===== src/rtl/mbinit_repairval_pkg.sv =====
`default_nettype none
// ============================================================================
//  Module   : mbinit_repairval_pkg
//  Brief    : Shared LTSM definitions for the MBINIT.REPAIRVAL stage:
//             sideband message codes, state encoding, message width.
//  Revision : 1.0 - initial release
// ============================================================================
package mbinit_repairval_pkg;

    localparam int SB_MSG_W = 4;

    // REPAIRVAL sideband message codes
    localparam logic [SB_MSG_W-1:0] c_MSG_INIT_REQ    = 4'b0001;
    localparam logic [SB_MSG_W-1:0] c_MSG_INIT_RESP   = 4'b0010;
    localparam logic [SB_MSG_W-1:0] c_MSG_RESULT_REQ  = 4'b0011;
    localparam logic [SB_MSG_W-1:0] c_MSG_RESULT_RESP = 4'b0100;
    localparam logic [SB_MSG_W-1:0] c_MSG_DONE_REQ    = 4'b0101;
    localparam logic [SB_MSG_W-1:0] c_MSG_DONE_RESP   = 4'b0110;

    // Sequential binary encoding, same style as the other MBINIT stages
    typedef enum logic [3:0] {
        ST_IDLE              = 4'd0,
        ST_INIT_REQ          = 4'd1,
        ST_HANDLE_VALID      = 4'd2,
        ST_PATTERN           = 4'd3,
        ST_CHECK_BUSY_RESULT = 4'd4,
        ST_RESULT_REQ        = 4'd5,
        ST_CHECK_RESULT      = 4'd6,
        ST_CHECK_BUSY_DONE   = 4'd7,
        ST_DONE_REQ          = 4'd8,
        ST_DONE              = 4'd9,
        ST_ERROR             = 4'd10
    } repairval_state_e;

endpackage : mbinit_repairval_pkg
`default_nettype wire


===== src/rtl/mbinit_repairval_timeout_counter.sv =====
`default_nettype none
// ============================================================================
//  Module   : ltsm_timeout_counter
//  Brief    : Saturating LTSM stage timeout counter. Cleared by i_clear,
//             advances while i_enable is high, flags expiry once the count
//             reaches CYCLES-1 so the owning FSM lands in ERROR on cycle
//             CYCLES after leaving IDLE.
//  Revision : 1.0 - initial release
// ============================================================================
module ltsm_timeout_counter #(
    parameter int CYCLES = 8000000
) (
    input  logic clk,
    input  logic rst,
    input  logic i_clear,
    input  logic i_enable,
    output logic o_expire
);
    localparam int             c_W    = $clog2(CYCLES) + 1;
    localparam logic [c_W-1:0] c_LAST = c_W'(CYCLES - 1);
    localparam logic [c_W-1:0] c_MAX  = '1;

    logic [c_W-1:0] r_count_q;

    // Count up while enabled, hold at all-ones instead of wrapping
    always_ff @(posedge clk) begin
        if (rst || i_clear) begin
            r_count_q <= '0;
        end else if (i_enable && (r_count_q != c_MAX)) begin
            r_count_q <= r_count_q + 1'b1;
        end
    end

    assign o_expire = (r_count_q >= c_LAST);

endmodule : ltsm_timeout_counter
`default_nettype wire


===== src/rtl/mbinit_repairval.sv =====
`default_nettype none
// ============================================================================
//  Module   : mbinit_repairval
//  Brief    : MBINIT.REPAIRVAL initiator sequencer. Runs the init / result /
//             done sideband handshake, enables the valid-lane pattern, checks
//             the partner's pass bit and raises a held end or error level.
//  Revision : 1.0 - initial release
// ============================================================================
module mbinit_repairval
    import mbinit_repairval_pkg::*;
#(
    parameter int TIMEOUT_CYCLES = 8000000
) (
    input  logic                CLK,
    input  logic                rst,
    input  logic                i_REPAIRCLK_end,
    input  logic [SB_MSG_W-1:0] i_Rx_SbMessage,
    input  logic                i_msg_valid,
    input  logic                i_Busy_SideBand,
    input  logic                i_falling_edge_busy,
    input  logic                i_VAL_Pattern_done,
    input  logic                i_VAL_Result_logged,
    output logic                o_MBINIT_REPAIRVAL_Pattern_En,
    output logic                o_MBINIT_REPAIRVAL_end,
    output logic [SB_MSG_W-1:0] o_TX_SbMessage,
    output logic                o_ValidOutDatat_Module,
    output logic                o_train_error_req_repairval
);

    repairval_state_e    r_state_q, w_state_d;
    logic                r_val_pass_q, w_val_pass_d;
    logic                r_pattern_en_q, w_pattern_en_d;
    logic                r_end_q, w_end_d;
    logic [SB_MSG_W-1:0] r_tx_msg_q, w_tx_msg_d;
    logic                r_tx_valid_q, w_tx_valid_d;
    logic                r_err_q, w_err_d;
    logic                w_expire;
    logic                w_in_idle;
    logic                w_cnt_run;
    logic                w_sent;

    assign w_in_idle = (r_state_q == ST_IDLE);
    assign w_cnt_run = !w_in_idle && (r_state_q != ST_DONE) && (r_state_q != ST_ERROR);
    // A request is considered sent only when busy has really dropped
    assign w_sent    = i_falling_edge_busy && !i_Busy_SideBand;

    ltsm_timeout_counter #(
        .CYCLES (TIMEOUT_CYCLES)
    ) u_timeout (
        .clk      (CLK),
        .rst      (rst),
        .i_clear  (w_in_idle),
        .i_enable (w_cnt_run),
        .o_expire (w_expire)
    );

    // State, pass flag and registered outputs
    always_ff @(posedge CLK) begin
        if (rst) begin
            r_state_q      <= ST_IDLE;
            r_val_pass_q   <= 1'b0;
            r_pattern_en_q <= 1'b0;
            r_end_q        <= 1'b0;
            r_tx_msg_q     <= '0;
            r_tx_valid_q   <= 1'b0;
            r_err_q        <= 1'b0;
        end else begin
            r_state_q      <= w_state_d;
            r_val_pass_q   <= w_val_pass_d;
            r_pattern_en_q <= w_pattern_en_d;
            r_end_q        <= w_end_d;
            r_tx_msg_q     <= w_tx_msg_d;
            r_tx_valid_q   <= w_tx_valid_d;
            r_err_q        <= w_err_d;
        end
    end

    // Next state: enable drop beats timeout, timeout beats normal flow
    always_comb begin
        w_state_d    = r_state_q;
        w_val_pass_d = r_val_pass_q;
        case (r_state_q)
            ST_IDLE: begin
                if (i_REPAIRCLK_end && !i_Busy_SideBand) w_state_d = ST_INIT_REQ;
            end
            ST_INIT_REQ, ST_RESULT_REQ, ST_DONE_REQ: begin
                if (w_sent) w_state_d = ST_HANDLE_VALID;
            end
            ST_HANDLE_VALID: begin
                if (i_msg_valid) begin
                    case (i_Rx_SbMessage)
                        c_MSG_INIT_RESP: w_state_d = ST_PATTERN;
                        c_MSG_RESULT_RESP: begin
                            w_val_pass_d = i_VAL_Result_logged;
                            w_state_d    = ST_CHECK_RESULT;
                        end
                        c_MSG_DONE_RESP: w_state_d = ST_DONE;
                        default:         w_state_d = r_state_q;
                    endcase
                end
            end
            ST_PATTERN: begin
                if (i_VAL_Pattern_done) w_state_d = ST_CHECK_BUSY_RESULT;
            end
            ST_CHECK_BUSY_RESULT: begin
                if (!i_Busy_SideBand) w_state_d = ST_RESULT_REQ;
            end
            ST_CHECK_RESULT: begin
                w_state_d = r_val_pass_q ? ST_CHECK_BUSY_DONE : ST_ERROR;
            end
            ST_CHECK_BUSY_DONE: begin
                if (!i_Busy_SideBand) w_state_d = ST_DONE_REQ;
            end
            ST_DONE, ST_ERROR: begin
                w_state_d = r_state_q;
            end
            default: w_state_d = ST_IDLE;
        endcase

        if (w_cnt_run && w_expire) w_state_d = ST_ERROR;
        if (!w_in_idle && !i_REPAIRCLK_end) w_state_d = ST_IDLE;
    end

    // Output decode from next state so outputs align with the state register
    always_comb begin
        w_pattern_en_d = 1'b0;
        w_end_d        = 1'b0;
        w_tx_msg_d     = '0;
        w_tx_valid_d   = 1'b0;
        w_err_d        = 1'b0;
        case (w_state_d)
            ST_INIT_REQ: begin
                w_tx_valid_d = 1'b1;
                w_tx_msg_d   = c_MSG_INIT_REQ;
            end
            ST_RESULT_REQ: begin
                w_tx_valid_d = 1'b1;
                w_tx_msg_d   = c_MSG_RESULT_REQ;
            end
            ST_DONE_REQ: begin
                w_tx_valid_d = 1'b1;
                w_tx_msg_d   = c_MSG_DONE_REQ;
            end
            ST_PATTERN: w_pattern_en_d = 1'b1;
            ST_DONE:    w_end_d        = 1'b1;
            ST_ERROR:   w_err_d        = 1'b1;
            default:    w_end_d        = 1'b0;
        endcase
    end

    assign o_MBINIT_REPAIRVAL_Pattern_En = r_pattern_en_q;
    assign o_MBINIT_REPAIRVAL_end        = r_end_q;
    assign o_TX_SbMessage                = r_tx_msg_q;
    assign o_ValidOutDatat_Module        = r_tx_valid_q;
    assign o_train_error_req_repairval   = r_err_q;

endmodule : mbinit_repairval
`default_nettype wire


===== config.mk =====
export PLATFORM = asap7
export DESIGN_NAME = mbinit_repairval
export DESIGN_NICKNAME = d
export VERILOG_FILES = /design/src/rtl/mbinit_repairval_pkg.sv /design/src/rtl/mbinit_repairval_timeout_counter.sv /design/src/rtl/mbinit_repairval.sv
export SDC_FILE = /design/constraint.sdc
export NUM_CORES = 1
export LEC_CHECK = 0
export BUFFER_PORTS_ARGS = -buffer_cell BUFx3_ASAP7_75t_R
export CORE_ASPECT_RATIO = 1.4
export CORE_UTILIZATION = 45
export CORNER = BC
export CTS_CLUSTER_SIZE = 25
export DETAILED_ROUTE_END_ITERATION = 7
export PLACE_DENSITY_LB_ADDON = 0.3
export SYNTH_ARGS = -nofsm -noshare
export SYNTH_HDL_FRONTEND = slang
export SYNTH_SLANG_ARGS = --single-unit

===== constraint.sdc =====
# times in ps, capacitances in fF
create_clock -name CLK -period 270 [get_ports CLK]
set_input_delay 40.5 -clock CLK [delete_from_list [all_inputs] [get_ports CLK]]
set_output_delay 40.5 -clock CLK [all_outputs]
set_load 1 [all_outputs]

==> impl_summary.md, run 1 <==
Run status
The flow ran to the end, and the final reports show no timing, DRC or antenna violations.

Pwr
The leakage power summed over all cells is 0.0208 µW. Dividing total power by cell area gives a power density of 11100 nW/µm². The clock network fraction of total power is 32.3%. The part of the power in registers is 55.5%. The switching share of power is 24.3%. The power spent charging and discharging nets is 89.3 µW.

The combinational share of power is 12.3%. The internal portion of the total power is 277 µW. The worst voltage drop across the vdd grid is 0.00342 V.

Logic synthesis
The synthesized design contains 36 register bits. The cell taking the most area after synthesis is DFFHQNx1_ASAP7_75t_R. The share of the synthesized area in the top cell type is 36.7%.

The gate count of the mapped netlist is 230. The share of flip-flops with an asynchronous set or reset is 0%. After synthesis, the cell types taking the most area are DFFHQNx1_ASAP7_75t_R 37%, OR3x1_ASAP7_75t_R 7.0%, AND3x1_ASAP7_75t_R 6.4%. After synthesis, the netlist uses 33 different library cells.

The number of warnings reported in the yosys synthesis log is 1. Among all flip-flop cells after synthesis, the most frequent one is DFFHQNx1_ASAP7_75t_R. The post-synthesis average cell area is 0.124 µm².

For this run, the register share of the synthesized area comes to 36.7%. The number of nets in the synthesized netlist is 242. In this run the cell area of the synthesized design comes to 28.6 µm².

Placed design
Once detailed placement completed, the half-perimeter wirelength came to 349 µm. The cell total after placement is 316. In this run the tool buffered the top-level ports with 18 buffer cells. The weighted congestion reported at the end of routability-driven placement is 0.496.

Global routing
The via count of the first global-routing pass is 1922. After global routing the overflow that remains totals 0. Entering global routing, the biggest net connects 15 pins.

The global router's overall resource usage is 5.85%. The first global-routing pass estimated 783 µm of wire.

Critical path
STA classifies the critical path endpoint as a register. The critical path's slowest cell is DFFHQNx1_ASAP7_75t_R. STA puts the critical path data arrival time at 278 ps.

The startpoint type of the worst setup path is a register. Walking the worst path, the cells encountered are OR4x2, OR4x1, OR5x1, OR4x1, XOR2x2, AND2x4. Among the stages of the critical path, the cell type that occurs most often is OR4x1_ASAP7_75t_R. Of all nets on the critical path, the largest fanout is 7. In this design, the stage delay of the slowest critical-path cell is 46 ps. At the worst endpoint, the required time is 301 ps.

The critical path is of the reg -> reg type.

STA
The number of endpoints with negative hold slack in the final report is 0. The routed design could run at a clock period as short as 247 ps. The normalized max-slew margin is 81.8%. The setup TNS after final layout is 0 ps.

The number of max-slew violations in the final report is 0. Setup repair after global routing left no endpoint under its margin. For the pin with the worst max-slew slack, the measured transition is 58.3 ps. On the final layout, the worst clock skew is 3.71 ps. The final worst-path cycle share is 91.4%. Setup violations remaining at the end of the flow were counted as 0. The highest clock rate is 4050 MHz.

Die
The die is 8.74 µm wide. The placement row count is 34. In this run the vertical extent of the chip is 11.4 µm.

The area of the core region is 61.5 µm². The die area is 100 µm². The count of boundary I/O pins is 20. The effective utilization at floorplan is 46.6%.

Finish
The diode insertion count for antenna repair is 0. The footprint of the multi-input gates is 16.4 µm². The total number of nets in the final design is 267.

The count of cells in the finished layout, fillers not included, comes to 323. Registers take 10.5 µm². The layout filler cell count is 334.

The share of post-route cells with drive strength above 1 is 30.2%. The area growth from synthesis to layout is 15.1%.

Routing
The total iterations of the first detailed-routing run is 3. The M3 layer wire length in the routed design is 233 µm. The DRC violations left is 0. After detailed routing, the wire length on M2 is 179 µm. Using the TritonRoute via totals, the vias-per-cell ratio works out to 6.24. The count of vias placed by the detailed router is 2017. Once detail routing completed, the nets flagged for antenna violations numbered 0. The number of DRC violations after detailed-routing iteration 0 is 62. The highest metal layer carrying signal wires in the routed design is M5. The final routed wirelength across all metal layers is 457 µm. The average wire per standard cell is 1.41 µm. The M4 layer wire length in the routed design is 31 µm.

Job
The tool flagged a number of max-cap violations equal to 0.

CTS
The CTS tree is done. The CTS clock-pin slew for the worst setup and hold paths is 23 ps. The root buffer selected by CTS is BUFx2_ASAP7_75t_R.

The number of hold buffers added after CTS was 0. The H-tree was split into 2 levels. The number of setup buffers added after CTS is 0. Counting every sink on the clock net gives 36. In this run, post-CTS repair resized a total of 0 instances.

The clock passes through at most 2 buffers. The number of clock buffers added by TritonCTS is 5. The clock latency on the worst-skew pair is 38 ps.

Min path
The path type of the worst min-delay path is in -> reg.
==> logic make-up (layout without fill, tap and decap cells) <==
kind of cell,count (synthesis),in the layout,synth area share (%)
other,1,1,0.153
buffers and inverters,32,57,5.76
DFF,36,36,36.7
AOI/OAI and AO/OA,40,40,16.0
and+or+nand+nor,112,112,36.3
xor gates and xnor gates,9,9,5.04
==> power groups by stage <==
stage	registers [µW]	logic [µW]	clock network [µW]
global placement	212	44.9	0
detailed placement	212	45.1	0
global route	204	47.2	126
CTS	203	45.2	121
finish	203	45.1	118
floorplan	212	33.2	0
==> cells in the final DEF, fill, tap and decap left out, types with 4 or more instances in the layout <==
master,netlist,final
NOR2x1_ASAP7_75t_R,11,11
INVx1_ASAP7_75t_R,24,24
AND2x2_ASAP7_75t_R,13,13
OR3x1_ASAP7_75t_R,23,23
BUFx3_ASAP7_75t_R,1,26
AND3x1_ASAP7_75t_R,21,21
XOR2x2_ASAP7_75t_R,6,6
AND4x1_ASAP7_75t_R,5,5
OA211x2_ASAP7_75t_R,9,9
DFFHQNx1_ASAP7_75t_R,36,36
OR4x1_ASAP7_75t_R,11,11
NAND2x1_ASAP7_75t_R,15,15
OA21x2_ASAP7_75t_R,5,5
AO21x1_ASAP7_75t_R,9,9
BUFx2_ASAP7_75t_R,7,6
OR2x2_ASAP7_75t_R,4,4
OAI21x1_ASAP7_75t_R,6,6
==> metal layers <==
metal	track usage, %	vias to the layer above
M1	-	856
M2	11.9	1082
M3	12.2	65
M4	2.26	14
M5	2.23	0
M6	0	0
M7	0	-
==> final cells by class <==
class                   count  share of cell area, %
multi-input cells         161                   49.9
flip-flops and latches     36                   31.9
repair buffers             26                   6.90
well taps                  68                   6.02
inverters                  24                   3.19
clock buffers               7                   2.04
tie cells                   1                  0.133
==> worst max-delay path, delay by kind of cell (launching register included) <==
kind / cells / cell delay, ps
xor gates and xnor gates: 1 / 28
DFF: 1 / 46
and+or+nand+nor: 5 / 165
==> worst paths after layout <==
kind	startpoint	endpoint	slack [ps]	depth (start not counted)
worst max-delay path	u_timeout.r_count_q[2]$_SDFFE_PP0P_	u_timeout.r_count_q[19]$_SDFFE_PP0P_	23	6
worst min-delay path	rst	r_state_q[1]$_SDFF_PP0_	13	2
worst max register to register	u_timeout.r_count_q[2]$_SDFFE_PP0P_	u_timeout.r_count_q[19]$_SDFFE_PP0P_	23	6
worst min register to register	u_timeout.r_count_q[23]$_SDFFE_PP0P_	u_timeout.r_count_q[23]$_SDFFE_PP0P_	42	1
==> synth_stat cells, types with 5 or more instances <==
library cell / n
DFFHQNx1_ASAP7_75t_R: 36
OR4x1_ASAP7_75t_R: 11
NOR2x1_ASAP7_75t_R: 11
AND4x1_ASAP7_75t_R: 5
BUFx2_ASAP7_75t_R: 7
AND2x2_ASAP7_75t_R: 13
OAI21x1_ASAP7_75t_R: 6
INVx1_ASAP7_75t_R: 24
OA21x2_ASAP7_75t_R: 5
OR3x1_ASAP7_75t_R: 23
AND3x1_ASAP7_75t_R: 21
AO21x1_ASAP7_75t_R: 9
OA211x2_ASAP7_75t_R: 9
XOR2x2_ASAP7_75t_R: 6
NAND2x1_ASAP7_75t_R: 15
==> stage by stage <==
stage / hold slack (ps) / util (%) / setup slack, ps / total power [µW] / instance area [µm²]
2_1_floorplan: 38.3 / - / 16.8 / 245 / 28.6
3_3_place_gp: 40.1 / 52.5 / 22.8 / 257 / 32.3
3_5_place_dp: 40.4 / 52.5 / 21.6 / 257 / 32.3
4_1_cts: 11.8 / 53.6 / 23.2 / 370 / 33.0
5_1_grt: 10.6 / 53.6 / 15.0 / 376 / 33.0
6_report: 12.8 / 53.6 / 23.3 / 367 / 33.0
==> flip-flops by register name (all words and copies together), names as in the netlist <==
signal                         count
o_ValidOutDatat_Module             1
o_train_error_req_repairval        1
o_MBINIT_REPAIRVAL_Pattern_En      1
o_TX_SbMessage                     3
u_timeout.r_count_q               24
r_val_pass_q                       1
o_MBINIT_REPAIRVAL_end             1
r_state_q                          4
Note: power is estimated with default switching activity, not from simulation.
==> run 2: changes to the inputs <==
- REMOVE_ABC_BUFFERS: unset -> 1
==> impl_summary.md, run 2 (same netlist as run 1, synthesis figures left out) <==
Die
In this run the count of I/O pins placed on the die edge is 20. The area of the core region is 61.5 µm². The placement row count is 34. The floorplan step defined a die boundary enclosing 100 µm². In this run the vertical extent of the chip is 11.4 µm. The effective utilization at floorplan is 46.6%. The x dimension of the die is 8.74 µm.

Critical path
The buffer and inverter count on the worst path is 0. The required time of the critical path is 301 ps. The most frequent cell on the critical path is OR4x1_ASAP7_75t_R.

The startpoint identified for the worst register-to-register timing path is u_timeout.r_count_q[2]$_SDFFE_PP0P_. In this run the worst path has a maximum fanout of 7. At the worst endpoint, the arrival time is 279 ps. STA classifies the critical path endpoint as a register. The setup path with the least slack is of type reg -> reg. The most critical setup path has its startpoint at u_timeout.r_count_q[2]$_SDFFE_PP0P_. The worst setup path is launched from a register. Walking the worst path, the cells encountered are OR4x2, OR4x1, OR5x1, OR4x1, XOR2x2, AND2x4. The slowest stage of the critical path is the DFFHQNx1_ASAP7_75t_R cell. On the worst path, the slowest cell contributes a delay of 46 ps.

Among cell families on the critical path, the largest total delay comes from simple AND/OR/NAND/NOR gates.

CTS
In this run, post-CTS repair resized a total of 0 instances. In this run the post-CTS setup repair buffer count came out at 0. The total number of clock tree sinks is 36. Clock tree synthesis inserted a total of 5 buffers. The clock latency on the worst-skew pair is 38 ps.

No sink is reached through more buffers than the 2 on the longest clock path. TritonCTS built the clock tree. The CTS clock-pin slew for the worst setup and hold paths is 24 ps. The clock tree synthesis step divided the H-tree into 2 levels. The root buffer selected by CTS is BUFx2_ASAP7_75t_R. The number of buffers inserted for hold repair after clock tree synthesis is 0.

Finish
Registers take 10.5 µm². The footprint of the multi-input gates is 16.4 µm². The register with the most flip-flops in the final layout is u_timeout.r_count_q. In the layout the commonest cells are 36 x DFFHQNx1_ASAP7_75t_R, 26 x BUFx3_ASAP7_75t_R, 24 x INVx1_ASAP7_75t_R, 23 x OR3x1_ASAP7_75t_R, 21 x AND3x1_ASAP7_75t_R. Compared with the post-synthesis result, the final layout area differs by 14.9%. The repair_antennas step left the layout with diodes totalling 0. The register with the most flip-flops in the layout has 24 of them. The total number of nets in the final design is 267. With fillers left out, the area of the finished cells amounts to 32.9 µm². The number of cells in the finished layout apart from fillers is 323. Cells with a size suffix above 1 make up 30.2% of the layout. The filler cells instantiated in the layout total 344. The commonest non-fill, non-tap cell in the layout is DFFHQNx1_ASAP7_75t_R.

Pwr
Internal power comes to 266 µW. The switching share of power is 25.0%. In this run the power density over the cells is 10800 nW/µm². The combinational share of power is 12.7%. The worst voltage drop across the vdd grid is 0.00289 V. The completed layout was analyzed and its total power is 354 µW. Summed over all cells, the static leakage comes to 0.0207 µW. The clock network fraction of total power is 29.9%. For this design the total switching power over the nets is 88.6 µW. The part of the power in registers is 57.4%.

Min path
In this run the most critical hold path is launched from rst. In this run the worst hold path is classified as in -> reg.

Routing
The final route contains 2002 vias. The number of DRC violations after detailed-routing iteration 0 is 70. The average wire per standard cell is 1.40 µm. For this run, the detailed router's first-pass iteration total came to 2. After detailed routing, the total wire length is 451 µm. After detailed routing, the number of vias per cell comes to 6.20. The DRC violations left is 0. The remaining antenna violation count is 0.

Placed design
Input and output buffers added on the ports amount to 18. The congestion estimate from routability-driven global placement came to 0.535. Including well taps, the total number of placed cells is 316.

The cell area reported after detailed placement is 32.3 µm². After legalization and detailed placement, the total HPWL measured 348 µm.

Global routing
The largest net degree at the start of global routing is 19. Global routing finished with a remaining overflow of 0. The wire length of the first global-routing pass is 776 µm. The global router's overall resource usage is 5.84%. The via count of the first global-routing pass is 1860.

STA
The number of failing setup endpoints in the final timing report is 0. The number of max-slew violations in the final report is 0. The final worst clock skew is 3.67 ps.

The highest clock rate is 4020 MHz. The normalized max-slew margin is 72.8%. Setup repair after global routing left no endpoint under its margin. For the pin with the worst max-slew slack, the measured transition is 87.0 ps. The clock period minus worst slack is 249 ps. The final worst-path cycle share is 92.2%. The number of endpoints with negative hold slack in the final report is 0. The setup TNS after final layout is 0 ps.

Run status
The flow ran to the end, and the final reports show no timing, DRC or antenna violations.

Job
The tool flagged a number of max-cap violations equal to 0.
-- run 2: final timing paths --
| path | end | slack, ps | depth (start not counted) |
|---|---|---|---|
| worst max-delay path | u_timeout.r_count_q[19]$_SDFFE_PP0P_ | 21 | 6 |
| worst min-delay path | r_state_q[1]$_SDFF_PP0_ | 13 | 2 |
| worst max register to register | u_timeout.r_count_q[19]$_SDFFE_PP0P_ | 21 | 6 |
| worst min register to register | u_timeout.r_count_q[23]$_SDFFE_PP0P_ | 42 | 1 |
-- run 2: layout make-up --
class,count,area share (%)
clock buffers,7,1.82
inverters,24,3.19
multi-input cells,161,50.0
flip-flops and latches,36,31.9
well taps,68,6.03
tie cells,1,0.133
repair buffers,26,6.92
-- run 2: worst register-to-register path, stage delays in order, from the launching register on --
cell                  delay, ps
DFFHQNx1_ASAP7_75t_R         46
OR4x2_ASAP7_75t_R            43
OR4x1_ASAP7_75t_R            40
OR5x1_ASAP7_75t_R            36
OR4x1_ASAP7_75t_R            35
XOR2x2_ASAP7_75t_R           29
AND2x4_ASAP7_75t_R           13
-- run 2: power groups by stage --
stage               Clock [µW]  Sequential, µW  Combinational (µW)
floorplan                    0             214                28.9
global placement             0             212                45.0
detailed placement           0             212                45.0
CTS                        109             203                45.1
global route               115             203                47.1
finish                     106             203                44.9
-- run 2: per-stage QoR --
stage	hold WS (ps)	setup WS, ps	util (%)
floorplan	38.3	9.98	-
global placement	40.8	22.5	52.5
detailed placement	40.5	20.6	52.5
CTS	11.1	22.3	53.5
global route	10.1	15.0	53.5
finish	12.6	21.1	53.5
-- run 2: per-layer routing --
layer	GRT usage (%)	up-vias	wire (µm)
M3	11.4	76	223
M2	12.9	1060	182
M1	-	856	-
M7	0	-	0
M6	0	0	0
M5	2.40	0	13
M4	1.81	10	31
